### src/rtl/sync_trig_master.sv
`default_nettype none
// +--------------------------------------------------------------------------+
// | Module      : sync_trig_master                                           |
// | Description : Master side of a multi-channel trigger handshake. A round  |
// |               waits for every enabled responder to be ready, raises      |
// |               sync_trig until all of them have dropped ready (accepted), |
// |               then waits for all of them to re-arm. Each phase is        |
// |               guarded by a timeout that aborts the round and reports     |
// |               the offending channels.                                    |
// | Options     : define SYNC_TRIG_AUTO_EN to add a periodic auto-request    |
// |               generator (ports auto_en, auto_period).                    |
// | Ports       : clk50        system clock, rising edge                     |
// |               rst          synchronous active-high reset                 |
// |               trig_req     one-cycle round request                       |
// |               ch_mask      enabled channels, captured at round start     |
// |               syncr_rdy    asynchronous responder ready levels           |
// |               auto_en      (option) enable periodic requests             |
// |               auto_period  (option) request period in cycles, 0 = off    |
// |               sync_trig    registered trigger level to responders        |
// |               busy         round in progress                             |
// |               done         one-cycle pulse, round completed              |
// |               err_tmo      one-cycle pulse, round aborted on timeout     |
// |               err_ch       channels blamed for the last aborted round    |
// |               req_drop     one-cycle pulse, a request was ignored        |
// |               trig_cnt     successful round count, wraps at 16 bits      |
// | Revision    : 1.0 - initial release                                      |
// +--------------------------------------------------------------------------+
module sync_trig_master #(
  parameter int N_CH    = 4,
  parameter int TMO_W   = 20,
  parameter int TMO_CYC = 500000
) (
  input  logic            clk50,
  input  logic            rst,
  input  logic            trig_req,
  input  logic [N_CH-1:0] ch_mask,
  input  logic [N_CH-1:0] syncr_rdy,
`ifdef SYNC_TRIG_AUTO_EN
  input  logic            auto_en,
  input  logic [23:0]     auto_period,
`endif
  output logic            sync_trig,
  output logic            busy,
  output logic            done,
  output logic            err_tmo,
  output logic [N_CH-1:0] err_ch,
  output logic            req_drop,
  output logic [15:0]     trig_cnt
);

  typedef enum logic [1:0] {
    S_IDLE = 2'd0,
    S_ARM  = 2'd1,
    S_TRIG = 2'd2,
    S_WAIT = 2'd3
  } state_t;

  // Timer value on the last allowed cycle of a phase, and its saturation cap.
  localparam logic [TMO_W-1:0] c_tmo_last = TMO_W'(TMO_CYC - 1);
  localparam logic [TMO_W-1:0] c_tmo_sat  = TMO_W'(TMO_CYC);

  // ---------------------------------------------------------------------
  // Registers (power-up values match the reset values)
  // ---------------------------------------------------------------------
  logic [N_CH-1:0]  sync1_q     = '0;
  logic [N_CH-1:0]  rdy_s_q     = '0;
  state_t           state_q     = S_IDLE;
  logic [N_CH-1:0]  mask_q      = '0;
  logic [TMO_W-1:0] timer_q     = '0;
  logic             sync_trig_q = 1'b0;
  logic             busy_q      = 1'b0;
  logic             done_q      = 1'b0;
  logic             err_tmo_q   = 1'b0;
  logic [N_CH-1:0]  err_ch_q    = '0;
  logic             req_drop_q  = 1'b0;
  logic [15:0]      trig_cnt_q  = '0;

  state_t           state_d;
  logic [N_CH-1:0]  mask_d;
  logic [TMO_W-1:0] timer_d;
  logic             sync_trig_d;
  logic             busy_d;
  logic             done_d;
  logic             err_tmo_d;
  logic [N_CH-1:0]  err_ch_d;
  logic             req_drop_d;
  logic [15:0]      trig_cnt_d;

  logic             w_auto_req;
  logic             w_req;
  logic [N_CH-1:0]  w_enabled_rdy;
  logic             w_all_rdy;
  logic             w_none_rdy;
  logic             w_tmo_hit;
  logic [TMO_W-1:0] w_timer_inc;

  // ---------------------------------------------------------------------
  // Optional periodic request generator
  // ---------------------------------------------------------------------
`ifdef SYNC_TRIG_AUTO_EN
  logic [23:0] per_cnt_q = '0;
  logic [23:0] per_cnt_d;

  always_comb begin
    w_auto_req = 1'b0;
    per_cnt_d  = '0;
    if (auto_en && (auto_period != 24'd0)) begin
      // >= rather than == so a period shortened on the fly still wraps.
      if (per_cnt_q >= (auto_period - 24'd1)) begin
        w_auto_req = 1'b1;
        per_cnt_d  = '0;
      end else begin
        per_cnt_d  = per_cnt_q + 24'd1;
      end
    end
  end
`else
  assign w_auto_req = 1'b0;
`endif

  // ---------------------------------------------------------------------
  // Next-state logic
  // ---------------------------------------------------------------------
  always_comb begin
    w_req         = trig_req | w_auto_req;
    w_enabled_rdy = rdy_s_q & mask_q;
    w_all_rdy     = (w_enabled_rdy == mask_q);
    w_none_rdy    = (w_enabled_rdy == '0);
    w_tmo_hit     = (timer_q == c_tmo_last);
    w_timer_inc   = (timer_q >= c_tmo_sat) ? c_tmo_sat : timer_q + 1'b1;

    state_d     = state_q;
    mask_d      = mask_q;
    timer_d     = timer_q;
    sync_trig_d = sync_trig_q;
    err_ch_d    = err_ch_q;
    trig_cnt_d  = trig_cnt_q;
    done_d      = 1'b0;
    err_tmo_d   = 1'b0;

    // Any request that cannot start a round is reported, never queued.
    req_drop_d  = w_req & ((state_q != S_IDLE) | (ch_mask == '0));

    case (state_q)
      S_IDLE: begin
        if (w_req && (ch_mask != '0)) begin
          mask_d   = ch_mask;
          timer_d  = '0;
          err_ch_d = '0;
          state_d  = S_ARM;
        end
      end

      S_ARM: begin
        // Exit is tested before the timeout so a late success still wins.
        if (w_all_rdy) begin
          sync_trig_d = 1'b1;
          timer_d     = '0;
          state_d     = S_TRIG;
        end else if (w_tmo_hit) begin
          err_tmo_d   = 1'b1;
          sync_trig_d = 1'b0;
          err_ch_d    = mask_q & ~rdy_s_q;
          timer_d     = '0;
          state_d     = S_IDLE;
        end else begin
          timer_d     = w_timer_inc;
        end
      end

      S_TRIG: begin
        // Responders acknowledge the trigger by dropping ready.
        if (w_none_rdy) begin
          sync_trig_d = 1'b0;
          timer_d     = '0;
          state_d     = S_WAIT;
        end else if (w_tmo_hit) begin
          err_tmo_d   = 1'b1;
          sync_trig_d = 1'b0;
          err_ch_d    = mask_q & rdy_s_q;
          timer_d     = '0;
          state_d     = S_IDLE;
        end else begin
          timer_d     = w_timer_inc;
        end
      end

      S_WAIT: begin
        if (w_all_rdy) begin
          done_d      = 1'b1;
          trig_cnt_d  = trig_cnt_q + 16'd1;
          timer_d     = '0;
          state_d     = S_IDLE;
        end else if (w_tmo_hit) begin
          err_tmo_d   = 1'b1;
          sync_trig_d = 1'b0;
          err_ch_d    = mask_q & ~rdy_s_q;
          timer_d     = '0;
          state_d     = S_IDLE;
        end else begin
          timer_d     = w_timer_inc;
        end
      end

      default: begin
        sync_trig_d = 1'b0;
        timer_d     = '0;
        state_d     = S_IDLE;
      end
    endcase

    busy_d = (state_d != S_IDLE);
  end

  // ---------------------------------------------------------------------
  // State and output registers
  // ---------------------------------------------------------------------
  always_ff @(posedge clk50) begin
    if (rst) begin
      sync1_q     <= '0;
      rdy_s_q     <= '0;
      state_q     <= S_IDLE;
      mask_q      <= '0;
      timer_q     <= '0;
      sync_trig_q <= 1'b0;
      busy_q      <= 1'b0;
      done_q      <= 1'b0;
      err_tmo_q   <= 1'b0;
      err_ch_q    <= '0;
      req_drop_q  <= 1'b0;
      trig_cnt_q  <= '0;
`ifdef SYNC_TRIG_AUTO_EN
      per_cnt_q   <= '0;
`endif
    end else begin
      // Two-flop synchronizer; only rdy_s_q is used by the control logic.
      sync1_q     <= syncr_rdy;
      rdy_s_q     <= sync1_q;
      state_q     <= state_d;
      mask_q      <= mask_d;
      timer_q     <= timer_d;
      sync_trig_q <= sync_trig_d;
      busy_q      <= busy_d;
      done_q      <= done_d;
      err_tmo_q   <= err_tmo_d;
      err_ch_q    <= err_ch_d;
      req_drop_q  <= req_drop_d;
      trig_cnt_q  <= trig_cnt_d;
`ifdef SYNC_TRIG_AUTO_EN
      per_cnt_q   <= per_cnt_d;
`endif
    end
  end

  assign sync_trig = sync_trig_q;
  assign busy      = busy_q;
  assign done      = done_q;
  assign err_tmo   = err_tmo_q;
  assign err_ch    = err_ch_q;
  assign req_drop  = req_drop_q;
  assign trig_cnt  = trig_cnt_q;

endmodule
`default_nettype wire

### config.mk
export PLATFORM = ihp-sg13g2
export DESIGN_NAME = sync_trig_master
export DESIGN_NICKNAME = d
export VERILOG_FILES = /design/src/rtl/sync_trig_master.sv
export SDC_FILE = /design/constraint.sdc
export NUM_CORES = 1
export LEC_CHECK = 0
export ABC_AREA = 0
export BUFFER_PORTS_ARGS = -buffer_cell sg13g2_buf_4
export CORE_ASPECT_RATIO = 2
export CORE_MARGIN = 18
export CORE_UTILIZATION = 55
export CTS_BUF_LIST = sg13g2_buf_4 sg13g2_buf_8
export CTS_CLUSTER_DIAMETER = 30
export CTS_CLUSTER_SIZE = 7
export DETAILED_ROUTE_END_ITERATION = 8
export PLACE_DENSITY = 0.8
export SLEW_MARGIN = 20
export SYNTH_ARGS = -nofsm -noshare
export SYNTH_HDL_FRONTEND = slang
export SYNTH_SLANG_ARGS = --single-unit
### constraint.sdc
create_clock -name clk50 -period 1.75 [get_ports clk50]
set_input_delay 0.35 -clock clk50 [delete_from_list [all_inputs] [get_ports clk50]]
set_output_delay 0.35 -clock clk50 [all_outputs]
set_load 0.01 [all_outputs]
==> results of run 1 <==
cell type report:
class	instances	area, sq um
Tie cell	58	421
Clock buffer	17	401
Multi-Input combinational cell	253	2570
Clock inverter	6	32.7
Timing Repair Buffer	56	664
Sequential cell	58	2840
Inverter	12	65.3
Fill cell	483	2940
cell usage in the layout, fill, tap and decap left out, types with 3 or more instances in the layout:
cell type and count:
nor3_1 22, nor4_2 3, buf_1 19, o21ai_1 20
a21o_1 5, inv_1 18, or3_1 12, dfrbpq_1 58
tiehi 58, xnor2_1 7, nand2b_1 7, nand4_1 18
nor2b_1 13, and2_1 4, a22oi_1 3, buf_4 35
nor4_1 8, nand2_1 32, buf_8 17, nor2_1 27
xor2_1 11, a221oi_1 9, nand3_1 14, a21oi_1 22
cells in the mapped netlist, drive strengths merged:
cell,count
dfrbpq,58
nand2,33
nor2,27
nor3,23
a21oi,22
o21ai,20
nand4,18
buf,16
nand3,14
nor2b,13
inv,12
or3,12
nor4,11
xor2,11
a221oi,9
nand2b,7
xnor2,7
a21o,5
and2,4
a22oi,3
and4,3
or4,3
and3,2
mux2,2
nand3b,2
or2,2
tiehi,1
layer usage:
layer	vias to the layer above	track usage, %
Metal1	1450	-
Metal2	1211	23.2
Metal5	-	0
Metal3	114	9.41
Metal4	2	0.682
worst register-to-register path, stage delays in order (launching register included):
cell	delay, ns
dfrbpq_1	0.23
or4_1	0.27
nor4_1	0.32
a21o_1	0.23
nand4_1	0.15
a21oi_1	0.09
cells by family after synthesis:
group                  Yosys count
buffers and inverters           28
AO/OA/AOI/OAI                   59
flip-flops                      58
XOR/XNOR                        18
other                            1
AND/OR/NAND/NOR                174
multiplexers                     2
final timing paths:
check | slack, ns | cells past startpoint | end | start
worst max-delay path | 0.33 | 5 | err_ch[1] | timer_q[10]
worst min-delay path | 0.26 | 1 | rdy_s_q[1] | sync1_q[1]
worst max register to register | 0.33 | 5 | err_ch[1] | timer_q[10]
worst min register to register | 0.26 | 1 | rdy_s_q[1] | sync1_q[1]
through the flow:
| stage | hold slack (ns) | cell area, sq um | util, % | power (mW) |
|---|---|---|---|---|
| 2_1_floorplan | 0.246 | 6060 | - | 2.31 |
| 3_3_place_gp | 0.249 | 6560 | 66.0 | 2.43 |
| 3_5_place_dp | 0.251 | 6560 | 66.0 | 2.44 |
| 4_1_cts | 0.259 | 6990 | 70.4 | 3.54 |
| 5_1_grt | 0.258 | 6990 | 70.4 | 3.67 |
| 6_report | 0.259 | 6990 | 70.4 | 3.53 |
flip-flops by register name, indices dropped and copies added (netlist names):
signal,cells
rdy_s_q,4
sync1_q,4
trig_cnt,16
timer_q,19
req_drop,1
sync_trig,1
mask_q,4
err_ch,4
state_q,2
err_tmo,1
busy,1
done,1
where the power goes:
part	total, mW	switching, mW	internal (mW)
Sequential	1.95	0.0462	1.91
Combinational	0.480	0.307	0.172
Clock	1.09	0.380	0.714
==> impl_metrics.ini, run 1 <==
[logic_synthesis]
synthXorXnorAreaFrac_pct = 4.63
yosys.cell_types.count = 34
synthSimpleGateAreaFrac_pct = 29.4
synth_comb_area_leader = simple AND/OR/NAND/NOR gates
muxShareOfSynthArea_pct = 0.643
syn_inst = 340
yosysSeqAreaShare_pct = 50.3
synth_top_area_share_pct = 50.3
synth.cell_area_sq_um = 5650
synth-compound-area-share_pct = 10.8
synth.avg_cell_area_sq_um = 16.6
synth-seq-cells = 58
ys_top_cells_by_area = dfrbpq_1 50%, nand2_1 4.1%, a21oi_1 3.5%
synth_area_leader_cell = dfrbpq_1
yosys_warnings = 1

[floorplanning]
placementRows = 37
nWellTaps = 0
start_util_pct = 56.8
dieArea_sq_um = 19300
core_area_sq_um = 9940
num_io_pins = 36
die_w_um = 108
die_h_um = 179

[drt]
wl_metal3_mm = 3.34
wl_metal2_mm = 6.17
vias = 2777
highest_layer = Metal5
postRouteAntennaNets = 0
drt_iter0_drc = 244
firstDrtPassIters = 4
wl_metal4_um = 638
wl_mm = 10.2
via_per_inst = 6.04
wire_per_inst_um = 22.1
drc = 0

[clock_network]
clockRootBuffer = buf_8
cts_max_path_buffers = 2
cts.repair.resized = 0
cts_tree = built
cts.clk_slew.worst_paths_ns = 0.03
hold_buffers = 0
h-tree-depth = 4
postCtsSetupBuffers = 0
insertion_delay_ns = 0.23
numCtsBuffers = 17
clock_sinks = 58

[sta]
relSlewSlack_pct = 84.2
layout_min_cycle_time_ns = 1.42
rsz0062_at_grt = false
final_max_slew_viol_count = 0
setup_viol = 0
fmax_mhz = 704
postLayoutSetupSlackWorst_ns = 0.329
drv_fanout = 1
fin_crit_sh_pct = 81.2
worst_slew_pin_slew_ns = 0.396
finalHoldViolCount = 0
fin_skew_ns = 0.00604
fin_setup_tns_ns = 0

[critical_path]
slowest_delay_ns = 0.32
critPathMaxFanout = 6
cp_cell_sequence = or4_1 > nor4_1 > a21o_1 > nand4_1 > a21oi_1
cp-start-kind = flop
path_class = flop to flop
worst-path-buf-inv = 0
crit_arrival_ns = 1.52
cp.required_ns = 1.85
path_delay_family = simple AND/OR/NAND/NOR gates
cp-end-kind = flop
slowest_stage = nor4_1

[place]
place_ws_ns = 0.306
dp_cells = 437
dp_hpwl_mm = 8.00
portBuffers = 35
routabilityCongestion = 0.488

[final_layout]
syn_to_final_growth_pct = 23.8
antennaDiodeCount = 0
layout-drive-gt1-share_pct = 13.3
final_cells = 460
nets = 467

[grt]
antenna_found_initial = 0
overflow = 0
grt_max_degree = 17
grt_pass1_vias = 2641
grt_pass1_wl_mm = 16.4
track_usage_pct = 7.95

[power_and_ir_drop]
vdd_ir_drop_max_mv = 4.92
power_density_nw_per_um2 = 504
power_leakage_nw = 220

[hold_path]
hp-class = flop to flop

[job]
cap_violations = 0

[status]
status = finished with violations
violations = fanout limit
(Power assumes the default switching activity.)
==> inputs of run 2 (changes only) <==
--- a/config.mk
+++ b/config.mk
@@ -5,16 +5,16 @@
 export SDC_FILE = /design/constraint.sdc
 export NUM_CORES = 1
 export LEC_CHECK = 0
-export ABC_AREA = 0
+export ABC_AREA = 1
 export BUFFER_PORTS_ARGS = -buffer_cell sg13g2_buf_4
 export CORE_ASPECT_RATIO = 2
 export CORE_MARGIN = 18
-export CORE_UTILIZATION = 55
+export CORE_UTILIZATION = 53
 export CTS_BUF_LIST = sg13g2_buf_4 sg13g2_buf_8
 export CTS_CLUSTER_DIAMETER = 30
 export CTS_CLUSTER_SIZE = 7
 export DETAILED_ROUTE_END_ITERATION = 8
-export PLACE_DENSITY = 0.8
+export PLACE_DENSITY = 0.82
 export SLEW_MARGIN = 20
 export SYNTH_ARGS = -nofsm -noshare
 export SYNTH_HDL_FRONTEND = slang
==> constraint.sdc (replaced) <==
create_clock -name clk50 -period 1.16 [get_ports clk50]
set_input_delay 0.232 -clock clk50 [delete_from_list [all_inputs] [get_ports clk50]]
set_output_delay 0.232 -clock clk50 [all_outputs]
set_load 0.01 [all_outputs]
==> impl_metrics.ini, run 2 <==
[power_and_ir_drop]
power_density_nw_per_um2 = 770
power_leakage_nw = 176
vdd_ir_drop_max_mv = 7.86

[logic_synthesis]
synth.cell_area_sq_um = 5300
ys_top_cells_by_area = dfrbpq_1 54%, nand2_1 6.3%, nor2_1 5.5%
yosysSeqAreaShare_pct = 53.6
synth_area_leader_cell = dfrbpq_1
syn_inst = 340
yosys_warnings = 1
synth-seq-cells = 58
synth.avg_cell_area_sq_um = 15.6
yosysMostFrequentCell = dfrbpq_1
synthTopCellsByCount = 58 x dfrbpq_1, 46 x nand2_1, 40 x nor2_1, 36 x inv_1, 28 x a21oi_1
yosys.cell_types.count = 28
synth_top_flop_cell = dfrbpq_1
synth_top_area_share_pct = 53.6

[clock_network]
clock_sinks = 58
cts.clk_slew.worst_paths_ns = 0.03
numCtsBuffers = 17
clockRootBuffer = buf_8
h-tree-depth = 4
cts_max_path_buffers = 2
hold_buffers = 0
cts_tree = built
insertion_delay_ns = 0.23

[place]
dp_hpwl_mm = 8.08
routabilityCongestion = 0.467
dp_cells = 521
portBuffers = 35

[floorplanning]
start_util_pct = 54.1
core_area_sq_um = 9800
num_io_pins = 36
placementRows = 37
nWellTaps = 0
die_w_um = 107
dieArea_sq_um = 18900
die_h_um = 177

[drt]
wl_mm = 13.1
wl_metal4_mm = 1.84
drc = 0
postRouteAntennaNets = 0
drt_iter0_drc = 235
wl_metal3_mm = 3.76
via_per_inst = 5.54
vias = 3211
wl_metal2_mm = 7.52
highest_layer = Metal5
firstDrtPassIters = 4
wire_per_inst_um = 22.6

[final_layout]
nets = 587
largest_reg_flops = 19
nFillCells = 367
final_cell_mix = 113 x buf_1, 58 x tiehi, 49 x dfrbpq_1, 36 x buf_4, 33 x nand2_1
top_register = timer_q
layout_commonest_cell = buf_1
final_cells = 580
antennaDiodeCount = 0
syn_to_final_growth_pct = 50.7
layout-drive-gt1-share_pct = 29.3

[critical_path]
slowest_delay_ns = 0.19
slowest_stage = dfrbpq_2
r2r-start = rdy_s_q[0]
cp_cell_sequence = nand2b_1 > nand2_2 > nor3_2 > buf_1 > buf_1 > buf_1 > buf_1 > buf_1 > a221oi_1 > nand2_2 > buf_8 > nor2_2 > nor3_1
cp.required_ns = 1.25
crit_arrival_ns = 1.63
rr_worst_depth = 13
crit_end = err_ch[2]
reg2reg_slack_ns = -0.38
critPathMaxFanout = 3
critPathMostFrequentCell = buf_1
r2r-end = err_ch[2]
cp-start-kind = flop
path_class = flop to flop
startpoint = rdy_s_q[0]
cp-end-kind = flop

[sta]
setup_viol = 44
rsz0062_at_grt = true
fin_skew_ns = 0.00630
final_max_slew_viol_count = 0
fmax_mhz = 650
fin_crit_sh_pct = 133
whs_ns = 0.158
layout_min_cycle_time_ns = 1.54
relSlewSlack_pct = 91.6
drv_fanout = 1
postLayoutSetupSlackWorst_ns = -0.379
worst_slew_pin_slew_ns = 0.211
finalHoldViolCount = 0

[status]
violations = fanout limit, setup timing
status = finished with violations

[grt]
grt_pass1_vias = 2910
grt_max_degree = 17
overflow = 0
antenna_found_initial = 0
grt_pass1_wl_mm = 18.4
track_usage_pct = 9.19

[job]
cap_violations = 0

[hold_path]
hp-class = primary input to flop
## run 2: changes by cell type in the layout (fill, tap and decap cells not counted), moves of 13 or more
| cell | previous run | this run |
|---|---|---|
| buf_1 | 19 | 113 |
| nand2_2 | 1 | 24 |
| nor3_2 | 1 | 20 |
| nor2_2 | 0 | 15 |
| inv_1 | 18 | 32 |
| nor3_1 | 22 | 9 |
## run 2: how the worst min path moves through the flow
stage | startpoint | end | slack, ns | cells after the start
6_report | syncr_rdy[0] | sync1_q[0] | 0.16 | 2
5_1_grt | syncr_rdy[0] | sync1_q[0] | 0.13 | 2
4_1_cts | syncr_rdy[0] | sync1_q[0] | 0.14 | 2
3_5_place_dp | sync1_q[2] | rdy_s_q[2] | 0.25 | 1
3_3_place_gp | sync1_q[1] | rdy_s_q[1] | 0.25 | 1
2_1_floorplan | sync1_q[0] | rdy_s_q[0] | 0.25 | 1
## run 2: repair_timing
item,CTS,global route
resized for setup,36,36
endpoints found under the setup margin,40,45
pin swaps,18,20
setup buffers,39,15
## run 2: through the flow
stage | instance area, sq um | total power [mW] | setup TNS (ns) | setup WS, ns | util [%]
floorplan | 5780 | 3.59 | -1.71 | -0.197 | -
global placement | 6960 | 4.01 | -4.49 | -0.270 | 71.0
detailed placement | 6960 | 4.05 | -5.68 | -0.297 | 71.0
CTS | 7800 | 5.95 | -5.57 | -0.229 | 79.6
global route | 7990 | 6.37 | -12.37 | -0.468 | 81.5
finish | 7990 | 6.15 | -7.99 | -0.379 | 81.5
## run 2: layer usage
metal   vias up  GRT usage, %
Metal1     1588             -
Metal2     1397          27.7
Metal3      220          9.93
Metal4        6          1.15
Metal5        -             0
## run 2: cell families (layout without fill, tap and decap cells)
family,Yosys count,in the layout,share of synthesized area (%)
compound gates,51,51,9.79
flops,58,58,53.6
simple gates,175,175,28.9
buf+inv,46,229,5.07
xor+xnor,9,9,2.46
other cells,1,58,0.137
## run 2: report_power, final
part | total, mW | switching [mW] | internal (mW)
sequential | 3.03 | 0.0772 | 2.95
combinational | 1.43 | 0.849 | 0.584
clock | 1.68 | 0.607 | 1.08
## run 2: critical path: cells and delay by family (launching register included)
family                 cells  cell delay (ns)
AND/OR/NAND/NOR            6             0.60
flip-flops                 1             0.19
buffers and inverters      6             0.58
AO/OA/AOI/OAI              1             0.06
## run 2: area by class of cell
type / instances / area (sq um) / area share, %
clock inverter: 6 / 32.7 / 0.409
timing repair buffer: 167 / 1560 / 19.6
clock buffer: 17 / 401 / 5.02
tie: 58 / 421 / 5.27
inverter: 39 / 243 / 3.04
sequential: 58 / 2860 / 35.8
multi-input combinational: 235 / 2470 / 30.9
==> inputs of run 3 (changes only) <==
--- a/config.mk
+++ b/config.mk
@@ -9,12 +9,12 @@
 export BUFFER_PORTS_ARGS = -buffer_cell sg13g2_buf_4
 export CORE_ASPECT_RATIO = 2
 export CORE_MARGIN = 18
-export CORE_UTILIZATION = 53
+export CORE_UTILIZATION = 55
 export CTS_BUF_LIST = sg13g2_buf_4 sg13g2_buf_8
 export CTS_CLUSTER_DIAMETER = 30
 export CTS_CLUSTER_SIZE = 7
 export DETAILED_ROUTE_END_ITERATION = 8
-export PLACE_DENSITY = 0.82
+export PLACE_DENSITY = 0.81
 export SLEW_MARGIN = 20
 export SYNTH_ARGS = -nofsm -noshare
 export SYNTH_HDL_FRONTEND = slang
==> constraint.sdc (replaced) <==
create_clock -name clk50 -period 1.55 [get_ports clk50]
set_input_delay 0.31 -clock clk50 [delete_from_list [all_inputs] [get_ports clk50]]
set_output_delay 0.31 -clock clk50 [all_outputs]
set_load 0.01 [all_outputs]
==> impl_metrics.ini, run 3 (synthesis results as in run 2) <==
[sta]
rsz0062_at_grt = true
fmax_mhz = 667
finalHoldViolCount = 0
layout_min_cycle_time_ns = 1.50
setup_viol = 0
fin_skew_ns = 0.00481
fin_crit_sh_pct = 96.8
final_max_slew_viol_count = 0
relSlewSlack_pct = 90.7
worst_slew_pin_slew_ns = 0.232
drv_fanout = 1

[critical_path]
r2r-start = timer_q[1]
critPathMaxFanout = 4
reg2reg_slack_ns = 0.05
slowest_delay_ns = 0.21
worst-path-buf-inv = 2
slowest_stage = nand4_1
critPathMostFrequentCell = nand2_2
crit_arrival_ns = 1.71
path_class = flop to flop
cp.required_ns = 1.76
cp_cell_sequence = nand2_2 > inv_2 > nand4_1 > buf_4 > nor2_2 > nand2_2 > nor2_2 > nand2_2 > nor3_2 > nand4_1 > nand2b_1 > nand2_2 > a21oi_2
cp-end-kind = flop
r2r-end = timer_q[18]
rr_worst_depth = 13
cp-start-kind = flop
path_delay_family = simple AND/OR/NAND/NOR gates

[final_layout]
nFillCells = 451
layout_commonest_cell = tiehi
syn_to_final_growth_pct = 32.9
top_register = timer_q
final_cells = 492
antennaDiodeCount = 0
layout-drive-gt1-share_pct = 21.5
largest_reg_flops = 19
nets = 499
final_cell_mix = 58 x tiehi, 53 x dfrbpq_1, 42 x inv_1, 40 x nor2_1, 39 x nand2_1
final_area_sq_um = 7050

[clock_network]
h-tree-depth = 4
insertion_delay_ns = 0.33
cts_tree = built
numCtsBuffers = 17
clock_sinks = 58
hold_buffers = 0
cts_max_path_buffers = 2
cts.clk_slew.worst_paths_ns = 0.03
clockRootBuffer = buf_4

[power_and_ir_drop]
vdd_ir_drop_max_mv = 5.98
swShare_pct = 21.6
internal_power_mw = 3.28
power_density_nw_per_um2 = 593
seqPwrFrac_pct = 54.3
power_leakage_nw = 185
p_total_mw = 4.18
combPwrFrac_pct = 16.5
p_clk_share_pct = 29.2
p_sw_mw = 0.902

[grt]
antenna_found_initial = 0
track_usage_pct = 7.56
grt_max_degree = 17
grt_pass1_wl_mm = 14.8
overflow = 0
grt_pass1_vias = 2362

[floorplanning]
num_io_pins = 36
dieArea_sq_um = 18400
placementRows = 36
die_h_um = 175
start_util_pct = 56.3
die_w_um = 105
nWellTaps = 0
core_area_sq_um = 9410

[place]
dp_cells = 451
routabilityCongestion = 0.447
dp_hpwl_mm = 7.29
portBuffers = 35
dpl_cell_area_sq_um = 6390

[drt]
drc = 0
wl_mm = 9.66
vias = 2695
postRouteAntennaNets = 0
drt_iter0_drc = 157
wire_per_inst_um = 19.6
firstDrtPassIters = 5
via_per_inst = 5.48

[hold_path]
hold_start = rst
holdPathEnd = trig_cnt[15]
min_path_cells = 2
hp-class = primary input to flop

[status]
violations = fanout limit
status = finished with violations

[job]
cap_violations = 0
[run 3: metrics by stage]
stage	util [%]	hold slack, ns	TNS (ns)	setup slack, ns
after global routing	74.9	0.0775	-0.346	-0.0722
after CTS	72.4	0.111	0	0.00370
after detailed placement	67.9	0.248	0	0.0174
after global placement	67.9	0.248	0	0.0870
final	74.9	0.126	0	0.0498
after floorplan	-	0.246	0	0.193
[run 3: worst max-delay path by stage]
stage                 from           end  slack (ns)  depth (start not counted)
5_1_grt         rdy_s_q[0]   trig_cnt[9]       -0.07                         15
3_3_place_gp   trig_cnt[0]  trig_cnt[15]        0.09                         10
3_5_place_dp   trig_cnt[0]  trig_cnt[15]        0.02                         10
6_report        timer_q[1]   timer_q[18]        0.05                         13
2_1_floorplan   timer_q[0]   timer_q[17]        0.19                         14
4_1_cts        trig_cnt[0]  trig_cnt[15]       0.004                         10
[run 3: what timing repair did]
item	CTS	global route
endpoints found under the setup margin	0	12
setup buffers	0	18
gates resized for setup	0	22
[run 3: per-layer routing]
| layer | GRT usage, % | wire length [um] | vias to the layer above |
|---|---|---|---|
| Metal5 | 0 | 17 | - |
| Metal1 | - | - | 1405 |
| Metal2 | 22.5 | 5940 | 1184 |
| Metal3 | 8.90 | 3110 | 104 |
| Metal4 | 0.307 | 596 | 2 |
[run 3: power groups by stage]
stage	Combinational, mW	Sequential (mW)	Clock (mW)
finish	0.690	2.27	1.22
global route	0.770	2.28	1.32
CTS	0.670	2.27	1.25
detailed placement	0.666	2.29	0
global placement	0.652	2.28	0
floorplan	0.397	2.28	0
[run 3: cell type report]
class / instances / area (sq um) / share of cell area (%)
multi-input cells: 235 / 2270 / 32.2
clock inverters: 6 / 32.7 / 0.464
inverters: 39 / 218 / 3.09
tie cells: 58 / 421 / 5.97
clock buffers: 17 / 392 / 5.56
flip-flops and latches: 58 / 2850 / 40.5
repair buffers: 79 / 864 / 12.3
